<file path="src/rtl/alu_cmd_sequencer_if.sv">
// alu_cmd_sequencer_if: receiver, transmitter and ALU signal bundle for the command sequencer
interface alu_cmd_sequencer_if #(
  parameter int DATA_BITS = 8,
  parameter int OP_BITS = 6
);
  logic i_rx_done;
  logic [DATA_BITS-1:0] i_rx_data;
  logic [DATA_BITS-1:0] i_alu_result;
  logic i_tx_done;
  logic [DATA_BITS-1:0] o_dato_A;
  logic [DATA_BITS-1:0] o_dato_B;
  logic [OP_BITS-1:0] o_op;
  logic o_tx_start;
  logic [DATA_BITS-1:0] o_tx_data;
  logic o_busy;
  logic o_timeout;
  logic o_op_err;
  modport master (
    output i_rx_done, i_rx_data, i_alu_result, i_tx_done,
    input o_dato_A, o_dato_B, o_op, o_tx_start, o_tx_data, o_busy, o_timeout, o_op_err
  );
  modport slave (
    input i_rx_done, i_rx_data, i_alu_result, i_tx_done,
    output o_dato_A, o_dato_B, o_op, o_tx_start, o_tx_data, o_busy, o_timeout, o_op_err
  );
endinterface

</file>
<file path="src/rtl/alu_cmd_sequencer.sv">
// alu_cmd_sequencer: assembles A/B/OP frames from the UART receiver, runs the ALU and transmits its result
module alu_cmd_sequencer #(
  parameter int DATA_BITS = 8,
  parameter int OP_BITS = 6,
  parameter int TIMEOUT_CYCLES = 50000000,
  parameter logic [DATA_BITS-1:0] ERR_CODE = DATA_BITS'(8'hEE)
) (
  input logic i_clk,
  input logic i_reset,
  alu_cmd_sequencer_if.slave bus
);
  localparam int TW = $clog2(TIMEOUT_CYCLES + 1);
  typedef enum logic [2:0] {GET_A, GET_B, GET_OP, EXEC, SEND, WAIT_TX} state_t;
  state_t state, state_nxt;
  logic [TW-1:0] timer;
  logic [OP_BITS-1:0] rx_op;
  logic op_ok, rx_op_ok, waiting, expire;
  assign rx_op = bus.i_rx_data[OP_BITS-1:0];
  assign rx_op_ok = (bus.i_rx_data >> OP_BITS) == '0 && rx_op inside {
    OP_BITS'(6'b100000), OP_BITS'(6'b100010), OP_BITS'(6'b100100), OP_BITS'(6'b100101),
    OP_BITS'(6'b100110), OP_BITS'(6'b100111), OP_BITS'(6'b000011), OP_BITS'(6'b000010)};
  assign waiting = state == GET_B || state == GET_OP;
  assign expire = waiting && !bus.i_rx_done && timer == TW'(TIMEOUT_CYCLES - 1);
  assign bus.o_busy = state inside {EXEC, SEND, WAIT_TX};
  assign bus.o_tx_start = state == SEND;
  always_ff @(posedge i_clk) state <= !i_reset ? GET_A : state_nxt;
  always_comb begin
    state_nxt = state;
    case (state)
      GET_A: state_nxt = bus.i_rx_done ? GET_B : GET_A;
      GET_B: state_nxt = bus.i_rx_done ? GET_OP : expire ? GET_A : GET_B;
      GET_OP: state_nxt = bus.i_rx_done ? EXEC : expire ? GET_A : GET_OP;
      EXEC: state_nxt = SEND;
      SEND: state_nxt = WAIT_TX;
      WAIT_TX: state_nxt = bus.i_tx_done ? GET_A : WAIT_TX;
      default: state_nxt = GET_A;
    endcase
  end
  always_ff @(posedge i_clk) begin
    if (!i_reset) begin
      timer <= '0;
      op_ok <= 1'b0;
      bus.o_dato_A <= '0;
      bus.o_dato_B <= '0;
      bus.o_op <= '0;
      bus.o_tx_data <= '0;
      bus.o_timeout <= 1'b0;
      bus.o_op_err <= 1'b0;
    end else begin
      timer <= waiting && !bus.i_rx_done && !expire ? timer + 1'b1 : '0;
      bus.o_timeout <= expire;
      bus.o_op_err <= state == EXEC && !op_ok;
      if (state == GET_A && bus.i_rx_done) bus.o_dato_A <= bus.i_rx_data;
      if (state == GET_B && bus.i_rx_done) bus.o_dato_B <= bus.i_rx_data;
      if (state == GET_OP && bus.i_rx_done) begin
        bus.o_op <= rx_op;
        op_ok <= rx_op_ok;
      end
      if (state == EXEC) bus.o_tx_data <= op_ok ? bus.i_alu_result : ERR_CODE;
    end
  end
endmodule

</file>
<file path="src/flat_wrapper.sv">
// flat-port wrapper written by rule: the top's interface ports become plain ports
module alu_cmd_sequencer_flat 
#(
  parameter int DATA_BITS = 8,
  parameter int OP_BITS = 6,
  parameter int TIMEOUT_CYCLES = 50000000,
  parameter logic [DATA_BITS-1:0] ERR_CODE = DATA_BITS'(8'hEE)
)
  (i_clk, i_reset, bus_i_rx_done, bus_i_rx_data, bus_i_alu_result, bus_i_tx_done, bus_o_dato_A, bus_o_dato_B, bus_o_op, bus_o_tx_start, bus_o_tx_data, bus_o_busy, bus_o_timeout, bus_o_op_err);
  alu_cmd_sequencer_if #(.DATA_BITS(DATA_BITS), .OP_BITS(OP_BITS)) bus_i ();
  input logic i_clk;
  input logic i_reset;
  input wire logic [$bits(bus_i.i_rx_done)-1:0] bus_i_rx_done;
  input wire logic [$bits(bus_i.i_rx_data)-1:0] bus_i_rx_data;
  input wire logic [$bits(bus_i.i_alu_result)-1:0] bus_i_alu_result;
  input wire logic [$bits(bus_i.i_tx_done)-1:0] bus_i_tx_done;
  output wire logic [$bits(bus_i.o_dato_A)-1:0] bus_o_dato_A;
  output wire logic [$bits(bus_i.o_dato_B)-1:0] bus_o_dato_B;
  output wire logic [$bits(bus_i.o_op)-1:0] bus_o_op;
  output wire logic [$bits(bus_i.o_tx_start)-1:0] bus_o_tx_start;
  output wire logic [$bits(bus_i.o_tx_data)-1:0] bus_o_tx_data;
  output wire logic [$bits(bus_i.o_busy)-1:0] bus_o_busy;
  output wire logic [$bits(bus_i.o_timeout)-1:0] bus_o_timeout;
  output wire logic [$bits(bus_i.o_op_err)-1:0] bus_o_op_err;
  assign bus_i.i_rx_done = bus_i_rx_done;
  assign bus_i.i_rx_data = bus_i_rx_data;
  assign bus_i.i_alu_result = bus_i_alu_result;
  assign bus_i.i_tx_done = bus_i_tx_done;
  assign bus_o_dato_A = bus_i.o_dato_A;
  assign bus_o_dato_B = bus_i.o_dato_B;
  assign bus_o_op = bus_i.o_op;
  assign bus_o_tx_start = bus_i.o_tx_start;
  assign bus_o_tx_data = bus_i.o_tx_data;
  assign bus_o_busy = bus_i.o_busy;
  assign bus_o_timeout = bus_i.o_timeout;
  assign bus_o_op_err = bus_i.o_op_err;
  alu_cmd_sequencer #(.DATA_BITS(DATA_BITS), .OP_BITS(OP_BITS), .TIMEOUT_CYCLES(TIMEOUT_CYCLES), .ERR_CODE(ERR_CODE)) u_core (.i_clk(i_clk), .i_reset(i_reset), .bus(bus_i));
endmodule
</file>
<file path="config.mk">
export PLATFORM = ihp-sg13g2
export DESIGN_NAME = alu_cmd_sequencer_flat
export DESIGN_NICKNAME = d
export VERILOG_FILES = /design/src/rtl/alu_cmd_sequencer_if.sv /design/src/rtl/alu_cmd_sequencer.sv /design/src/flat_wrapper.sv
export SDC_FILE = /design/constraint.sdc
export NUM_CORES = 1
export LEC_CHECK = 0
export ABC_CLOCK_PERIOD_IN_PS = 1300
export BUFFER_PORTS_ARGS = -buffer_cell sg13g2_buf_2
export CORE_MARGIN = 24
export CORE_UTILIZATION = 44
export DETAILED_ROUTE_END_ITERATION = 7
export MAX_ROUTING_LAYER = Metal4
export PLACE_DENSITY_LB_ADDON = 0.08
export REMOVE_ABC_BUFFERS = 1
export SYNTH_ARGS = -nofsm -noshare
export SYNTH_HDL_FRONTEND = slang
export SYNTH_SLANG_ARGS = --single-unit
</file>
<file path="constraint.sdc">
create_clock -name i_clk -period 1.3 [get_ports i_clk]
set_input_delay 0.065 -clock i_clk [delete_from_list [all_inputs] [get_ports i_clk]]
set_output_delay 0.065 -clock i_clk [all_outputs]
set_load 0.01 [all_outputs]
</file>
==> results.py, run 1 <==
metrics = {
    "synthesis": {
        "synthTopCellsByArea": "dfrbpq_1, a21oi_1, nand2_1",
        "avgSynthCellArea_um2": 17.1,
        "yosys_warnings": 1,
        "synth_cell_types": 30,
        "synth_seq_cells": 62,
        "synth_top_area_share_pct": 56.3,
        "syn-instance-count": 315,
        "seq_area_frac_synth_pct": 56.3,
        "netlist_area_um2": 5400,
        "yosysTopAreaCell": "dfrbpq_1",
    },
    "sta": {
        "slew_viol_final": 0,
        "max-slew-margin-rel_pct": 90.1,
        "drv_fanout": 1,
        "fin_ws_ps": 116,
        "skew_ps": 3.28,
        "tns_ps": 0,
        "rsz0062_at_grt": "false",
        "fmax_mhz": 845,
        "fin_crit_ps": 1180,
        "tightest_slew_ps": 247,
        "timing.final.crit_share_pct": 91.1,
        "setup_violations": 0,
        "final_hold_viol_count": 0,
    },
    "critical_path": {
        "path_class": "register to register",
        "endpoint_kind": "register",
        "path_max_fanout": 5,
        "critical_path_required_ps": 1510,
        "crit_arrival_ps": 1400,
        "worstSetupStartpointType": "register",
    },
    "grt": {
        "grt_pass1_vias": 2651,
        "grt_pass1_wl_um": 15700,
        "antenna_found_initial": 0,
        "track_usage_pct": 7.47,
        "grt_overflow": 0,
        "grt_max_degree": 17,
    },
    "floorplanning": {
        "die-area_um2": 25200,
        "die_w_um": 159,
        "initial_core_util_pct": 46.2,
        "core-area_um2": 11700,
        "pin_count": 54,
        "die_h_um": 159,
        "rows": 28,
        "tap_cells": 0,
    },
    "route": {
        "routed_wl_um": 9550,
        "vias_per_cell": 5.01,
        "drt_iter0_drc": 124,
        "vias": 2425,
        "ant_nets": 0,
        "drc": 0,
        "wl_per_cell_um": 19.7,
        "dr.pass1.iters": 4,
    },
    "clock_tree": {
        "clock_sinks": 62,
        "cts_root_buf": "buf_4",
        "clock_latency_ps": 330,
        "htreeDepth": 4,
        "numCtsBuffers": 17,
        "path_clk_slew_ps": 30,
        "clk_path_buf_depth": 2,
        "cts_tree": "done",
    },
    "finish": {
        "fill_cells": 631,
        "finalNetCount": 504,
        "drive_gt1_share_pct": 18.4,
        "fin_cells": 484,
        "area_delta_synth_final_pct": 33.4,
        "diodes": 0,
        "stdcell_area_um2": 7200,
    },
    "place": {
        "dp_hpwl_um": 7370,
        "gp_congestion": 0.620,
        "dp.cells": 442,
        "place_area_um2": 6400,
        "pre_cts_slack_ps": 45.2,
        "port_buffers": 53,
    },
    "worst_hold_path": {
        "worstHoldPathType": "input port to register",
    },
    "power": {
        "p_leak_uw": 0.315,
        "finalPower_uw": 4340,
        "ir_worst_vdd_v": 0.00752,
        "p_per_area_nw_per_um2": 603,
    },
    "job": {
        "maxCapViolCount": 0,
    },
    "run_status": {
        "status": "finished with violations",
        "violations": "max-fanout violations",
    },
}
## stage by stage
stage / utilization, % / hold slack, ps
2_1_floorplan: - / 152
3_3_place_gp: 54.8 / 232
3_5_place_dp: 54.8 / 242
4_1_cts: 60.9 / 289
5_1_grt: 61.6 / 279
6_report: 61.6 / 290
## worst max-delay path: stages (launching register included)
cell and delay [ps]:
dfrbpq_1 220, and4_1 210, nand4_1 150, buf_2 140, nor4_1 180, xnor2_1 130
nor2_1 50
## path summary, 6_finish.rpt
kind                                             from  cells past startpoint  slack [ps]                                   to
setup / recovery           u_core.timer[1]$_SDFF_PN0_                      6         120          u_core.timer[24]$_SDFF_PN0_
setup reg to reg           u_core.timer[1]$_SDFF_PN0_                      6         120          u_core.timer[24]$_SDFF_PN0_
hold reg to reg   u_core.bus.o_dato_A[5]$_SDFFE_PN0P_                      2         300  u_core.bus.o_dato_A[5]$_SDFFE_PN0P_
hold / removal                                i_reset                      3         290           u_core.state[0]$_SDFF_PN0_
## repair_timing
| action | in CTS | in global routing |
|---|---|---|
| gates resized for setup | 0 | 8 |
| setup endpoints to repair | 0 | 20 |
| hold buffers | 19 | 0 |
| endpoints found under the hold margin | 35 | 0 |
| setup buffers | 0 | 4 |
## power by group
group / switching [µW] / internal, µW / total [µW]
logic: 127 / 111 / 239
clock network: 519 / 929 / 1450
registers: 16.8 / 2630 / 2650
total: 663 / 3670 / 4340
## sequential cells by signal (all words and copies together) (netlist names)
| name | cells |
|---|---|
| u_core.bus.o_dato_A | 8 |
| u_core.bus.o_dato_B | 8 |
| u_core.bus.o_op | 6 |
| u_core.bus.o_op_err | 1 |
| u_core.bus.o_timeout | 1 |
| u_core.bus.o_tx_data | 8 |
| u_core.op_ok | 1 |
| u_core.state | 3 |
| u_core.timer | 26 |
## area by class of cell
| type | instances | area, µm² | share of cell area [%] |
|---|---|---|---|
| timing repair buffer | 103 | 1060 | 14.7 |
| sequential | 62 | 3040 | 42.2 |
| multi-input combinational | 225 | 2180 | 30.3 |
| clock inverter | 2 | 10.9 | 0.151 |
| inverter | 13 | 70.8 | 0.983 |
| clock buffer | 17 | 392 | 5.44 |
| tie | 62 | 450 | 6.25 |
## cells by family (layout without fill, tap and decap cells)
kind of cell	Yosys count	after routing	synth area share, %
xor gates and xnor gates	25	25	6.72
AOI/OAI and AO/OA	46	46	7.80
DFF	62	62	56.3
and+or+nand+nor	154	154	25.1
other	1	62	0.134
buffers and inverters	27	135	3.93
## Yosys cell counts
cell	instances
nor2_1	38
xor2_1	14
nor4_2	1
and4_1	3
a21o_1	1
nor2b_1	2
nand3_1	24
nor3_2	1
xnor2_1	11
nor4_1	7
buf_1	8
and3_1	2
or4_1	2
nor3_1	4
tiehi	1
nand2b_1	11
nand2_2	1
nor2_2	1
buf_8	2
o21ai_1	2
nand2b_2	1
inv_1	13
and2_1	6
or2_1	2
buf_2	4
nand2_1	38
a21oi_1	43
nand4_1	8
or3_1	2
dfrbpq_1	62
## layer usage
| metal | routed length, µm | track usage (%) | vias to the layer above |
|---|---|---|---|
| Metal3 | 4300 | 8.91 | 11 |
| Metal5 | 0 | - | - |
| Metal1 | - | - | 1387 |
| Metal2 | 5210 | 13.1 | 1027 |
| Metal4 | 41 | 0 | 0 |
## layout by cell type (no fill, tap or decap), drive strengths merged
cell,instances
nor4,8
buf,101
nor3,5
or4,2
nand3,24
o21ai,2
xnor2,11
nor2b,2
or2,2
a21o,1
tiehi,62
or3,2
xor2,14
inv,15
and3,2
and4,3
nor2,39
nand2b,12
nand4,8
nand2,39
and2,6
a21oi,43
dlygate4sd3,19
dfrbpq,62
(Power assumes the default switching activity.)
==> run 2: changes to the inputs <==
CORE_MARGIN = default   (was 24)
==> results.py, run 2 (same netlist as run 1, synthesis figures left out) <==
metrics = {
    "place": {
        "dp_hpwl_um": 7030,
        "pre_cts_slack_ps": 22.3,
        "gp_congestion": 0.605,
        "dp.cells": 440,
        "port_buffers": 53,
    },
    "run_status": {
        "status": "finished with violations",
        "violations": "max-fanout violations",
    },
    "finish": {
        "utilization_pct": 61.2,
        "largest_register": "u_core.timer",
        "fin_cells": 482,
        "layout_common_cells": "dfrbpq_1, tiehi, buf_2",
        "fill_cells": 650,
        "area_delta_synth_final_pct": 32.4,
        "finalNetCount": 502,
        "diodes": 0,
        "drive_gt1_share_pct": 17.0,
        "largest_register_ffs": 26,
    },
    "worst_hold_path": {
        "min_to": "u_core.state[0]$_SDFF_PN0_",
        "hp-start": "i_reset",
        "worstHoldPathCells": 3,
        "worstHoldPathType": "input port to register",
    },
    "sta": {
        "fin_crit_ps": 1190,
        "slew_viol_final": 0,
        "fin_ws_ps": 114,
        "drv_fanout": 1,
        "tightest_slew_ps": 232,
        "tns_ps": 0,
        "max-slew-margin-rel_pct": 90.7,
        "final_hold_viol_count": 0,
        "setup_violations": 0,
        "fmax_mhz": 843,
        "holdWs_ps": 287,
        "skew_ps": 2.77,
        "timing.final.crit_share_pct": 91.2,
    },
    "route": {
        "routedLengthmetal2_um": 4870,
        "metal3_wirelength_um": 4280,
        "vias": 2411,
        "drt_iter0_drc": 105,
        "vias_per_cell": 5.00,
        "dr.pass1.iters": 4,
        "routed_wl_um": 9230,
        "drc": 0,
        "wl_per_cell_um": 19.1,
        "metal4_length_um": 74,
        "ant_nets": 0,
    },
    "job": {
        "maxCapViolCount": 0,
    },
    "grt": {
        "track_usage_pct": 8.80,
        "antenna_found_initial": 0,
        "grt_max_degree": 17,
        "grt_pass1_vias": 2596,
        "grt_pass1_wl_um": 15200,
        "grt_overflow": 0,
    },
    "clock_tree": {
        "clock_latency_ps": 330,
        "htreeDepth": 4,
        "cts_root_buf": "buf_4",
        "numCtsBuffers": 17,
        "clock_sinks": 62,
        "path_clk_slew_ps": 30,
        "cts_tree": "done",
        "clk_path_buf_depth": 2,
    },
    "power": {
        "ir_worst_vdd_v": 0.00648,
        "p_per_area_nw_per_um2": 605,
        "p_leak_uw": 0.312,
    },
    "floorplanning": {
        "pin_count": 54,
        "die_h_um": 146,
        "tap_cells": 0,
        "die_w_um": 146,
        "die-area_um2": 21200,
        "initial_core_util_pct": 46.2,
        "core-area_um2": 11700,
        "rows": 28,
    },
    "critical_path": {
        "r2r_slack_ps": 110,
        "crit_arrival_ps": 1400,
        "reg2regPathDepth": 6,
        "critical_path_required_ps": 1510,
        "path_class": "register to register",
        "r2r_end": "u_core.timer[24]$_SDFF_PN0_",
        "path_max_fanout": 6,
        "worstSetupStartpointType": "register",
        "endpoint_kind": "register",
        "r2r-start": "u_core.timer[0]$_SDFF_PN0_",
    },
}
run 2: changes by cell type in the layout (fill, tap and decap cells not counted), sizes merged:
| cell | previous run | this run |
|---|---|---|
| buf | 101 | 99 |
run 2: worst max-delay path, stage by stage (launching register included):
cell	delay, ps
dfrbpq_1	230
and4_1	230
nand4_1	140
buf_4	120
nor4_1	180
xnor2_1	130
nor2_1	50
run 2: layout make-up:
class | count | area (µm²) | share of cell area (%)
Tie cell | 62 | 450 | 6.30
Sequential cell | 62 | 3040 | 42.5
Clock inverter | 2 | 10.9 | 0.152
Multi-Input combinational cell | 225 | 2160 | 30.2
Timing Repair Buffer | 101 | 1030 | 14.4
Clock buffer | 17 | 392 | 5.48
Inverter | 13 | 70.8 | 0.990
run 2: through the flow:
stage / instance area [µm²] / power (µW)
after global routing: 7150 / 4480
after global placement: 6360 / 2870
after CTS: 7080 / 4370
final: 7150 / 4330
after floorplan: 5700 / 2780
after detailed placement: 6360 / 2870
run 2: how the worst max path moves through the flow:
stage                                    start                              endpoint  slack, ps  depth (start not counted)
finish              u_core.timer[0]$_SDFF_PN0_           u_core.timer[24]$_SDFF_PN0_        110                          6
global route        u_core.timer[0]$_SDFF_PN0_           u_core.timer[25]$_SDFF_PN0_        -10                          6
CTS                 u_core.timer[0]$_SDFF_PN0_           u_core.timer[23]$_SDFF_PN0_         20                          5
detailed placement  u_core.timer[0]$_SDFF_PN0_           u_core.timer[23]$_SDFF_PN0_         20                          5
global placement    u_core.timer[0]$_SDFF_PN0_           u_core.timer[25]$_SDFF_PN0_         70                          5
floorplan           u_core.state[1]$_SDFF_PN0_  u_core.bus.o_tx_data[1]$_SDFFE_PN0P_         70                          5
run 2: repair_timing:
action	in CTS	in global routing
setup endpoints to repair	0	16
hold buffers	19	0
hold endpoints to repair	35	0
setup buffers	0	4
resized for setup	0	4
run 2: power by group:
group,switching [µW],total [µW],internal [µW]
logic,124,231,107
registers,17.8,2650,2630
clock network,514,1440,929
total,655,4330,3670
run 2: per-layer routing:
metal / up-vias / GRT usage [%] / part of all wire, %
Metal3: 9 / 10.7 / 46
Metal4: 0 / 0 / 0.80
Metal5: - / - / 0
Metal1: 1382 / - / -
Metal2: 1020 / 15.1 / 53
==> run 3: changes to the inputs <==
CORE_UTILIZATION = 56   (was 44)
==> results.py, run 3 (same netlist as run 1, synthesis figures left out) <==
metrics = {
    "floorplanning": {
        "rows": 25,
        "core-area_um2": 9250,
        "die-area_um2": 17700,
        "die_h_um": 133,
        "pin_count": 54,
        "tap_cells": 0,
        "initial_core_util_pct": 58.3,
        "die_w_um": 133,
    },
    "grt": {
        "grt_pass1_vias": 2527,
        "track_usage_pct": 11.0,
        "grt_overflow": 0,
        "grt_pass1_wl_um": 15500,
        "antenna_found_initial": 0,
        "grt_max_degree": 17,
    },
    "critical_path": {
        "cpPeakStageDelay_ps": 210,
        "endpoint_kind": "register",
        "worstSetupStartpointType": "register",
        "r2r-start": "u_core.timer[9]$_SDFF_PN0_",
        "r2r_end": "u_core.timer[14]$_SDFF_PN0_",
        "path_buf_inv": 1,
        "path_class": "register to register",
        "critPathSlowestCell": "dfrbpq_1",
        "critical_path_required_ps": 1510,
        "critPathTopFamily": "simple AND/OR/NAND/NOR gates",
        "crit_arrival_ps": 1420,
        "crit_chain": "or4_1 -> nor4_1 -> and4_1 -> nand2b_2 -> buf_1 -> nor2_1",
        "path_max_fanout": 8,
        "r2r_slack_ps": 90,
        "reg2regPathDepth": 6,
    },
    "sta": {
        "skew_ps": 3.40,
        "tightest_slew_ps": 234,
        "fin_ws_ps": 89.6,
        "setup_violations": 0,
        "slew_viol_final": 0,
        "holdWs_ps": 298,
        "drv_fanout": 1,
        "timing.final.crit_share_pct": 93.1,
        "fin_crit_ps": 1210,
        "fmax_mhz": 826,
        "max-slew-margin-rel_pct": 90.7,
        "final_hold_viol_count": 0,
    },
    "route": {
        "vias_per_cell": 5.23,
        "drc": 0,
        "wl_per_cell_um": 20.3,
        "metal4_length_um": 316,
        "dr.pass1.iters": 4,
        "drt_iter0_drc": 132,
        "metal3_wirelength_um": 4110,
        "ant_nets": 0,
        "routedLengthmetal2_um": 5280,
        "vias": 2502,
        "routed_wl_um": 9700,
        "top_layer_used": "Metal4",
    },
    "finish": {
        "drive_gt1_share_pct": 16.7,
        "fin_cells": 478,
        "diodes": 0,
        "utilization_pct": 76.7,
        "final_common_cell": "tiehi",
        "largest_register": "u_core.timer",
        "finalNetCount": 498,
        "largest_register_ffs": 26,
        "layout_common_cells": "tiehi, dfrbpq_1, buf_2",
        "area_delta_synth_final_pct": 31.5,
        "fill_cells": 415,
    },
    "clock_tree": {
        "path_clk_slew_ps": 30,
        "numCtsBuffers": 17,
        "cts_tree": "done",
        "htreeDepth": 4,
        "clock_latency_ps": 330,
        "clk_path_buf_depth": 2,
        "clock_sinks": 62,
        "cts_root_buf": "buf_4",
    },
    "place": {
        "dp.cells": 437,
        "gp_congestion": 0.620,
        "dp_hpwl_um": 6940,
        "port_buffers": 53,
        "pre_cts_slack_ps": 44.8,
    },
    "worst_hold_path": {
        "min_to": "u_core.bus.o_op[5]$_SDFFE_PN0P_",
        "worstHoldPathType": "register to register",
        "hp-start": "u_core.bus.o_op[5]$_SDFFE_PN0P_",
        "worstHoldPathCells": 2,
    },
    "power": {
        "p_per_area_nw_per_um2": 611,
        "ir_worst_vdd_v": 0.00610,
        "p_leak_uw": 0.173,
        "finalPower_uw": 4340,
    },
    "job": {
        "maxCapViolCount": 0,
    },
    "run_status": {
        "status": "finished with violations",
        "violations": "max-fanout violations",
    },
}
## run 3: how the worst max path moves through the flow
stage                     cells past startpoint                        from  slack [ps]                                    to
after floorplan                               5  u_core.state[1]$_SDFF_PN0_          70  u_core.bus.o_tx_data[1]$_SDFFE_PN0P_
after global placement                        5  u_core.timer[0]$_SDFF_PN0_         100           u_core.timer[24]$_SDFF_PN0_
after detailed placement                      5  u_core.timer[0]$_SDFF_PN0_          40           u_core.timer[22]$_SDFF_PN0_
after CTS                                     5  u_core.state[1]$_SDFF_PN0_          30                            bus_o_busy
after global routing                          5  u_core.state[1]$_SDFF_PN0_          -9                            bus_o_busy
final                                         6  u_core.timer[9]$_SDFF_PN0_          90           u_core.timer[14]$_SDFF_PN0_
## run 3: cell type report
cell class                      count  area, µm²  share of cell area (%)
Tie cell                           62        450                    6.34
Timing Repair Buffer               97        989                    13.9
Clock inverter                      2       10.9                   0.153
Clock buffer                       17        392                    5.52
Sequential cell                    62       3040                    42.8
Inverter                           13       70.8                   0.997
Multi-Input combinational cell    225       2140                    30.2
## run 3: tightest hold or removal path, cell delays in order (launching register included)
cell and delay, ps:
dfrbpq_1 180, nand2_1 40, a21oi_1 50
## run 3: layer usage
| layer | track usage [%] | up-vias |
|---|---|---|
| Metal1 | - | 1379 |
| Metal2 | 20.0 | 1067 |
| Metal3 | 12.4 | 56 |
| Metal4 | 0.0530 | 0 |
| Metal5 | - | - |
## run 3: what timing repair did
item	4_1_cts	5_1_grt
setup buffers	0	3
resized for setup	1	1
pin swaps	0	1
hold endpoints to repair	35	0
setup endpoints to repair	1	5
hold buffers	19	0
## run 3: metrics by stage
stage,area [µm²],setup TNS [ps]
detailed placement,6350,0
finish,7100,0
global route,7100,-8.82
global placement,6350,0
floorplan,5700,0
CTS,7070,0
## run 3: report_power, final
group | switching (µW) | internal, µW
registers | 19.2 | 2630
logic | 128 | 108
clock network | 516 | 929
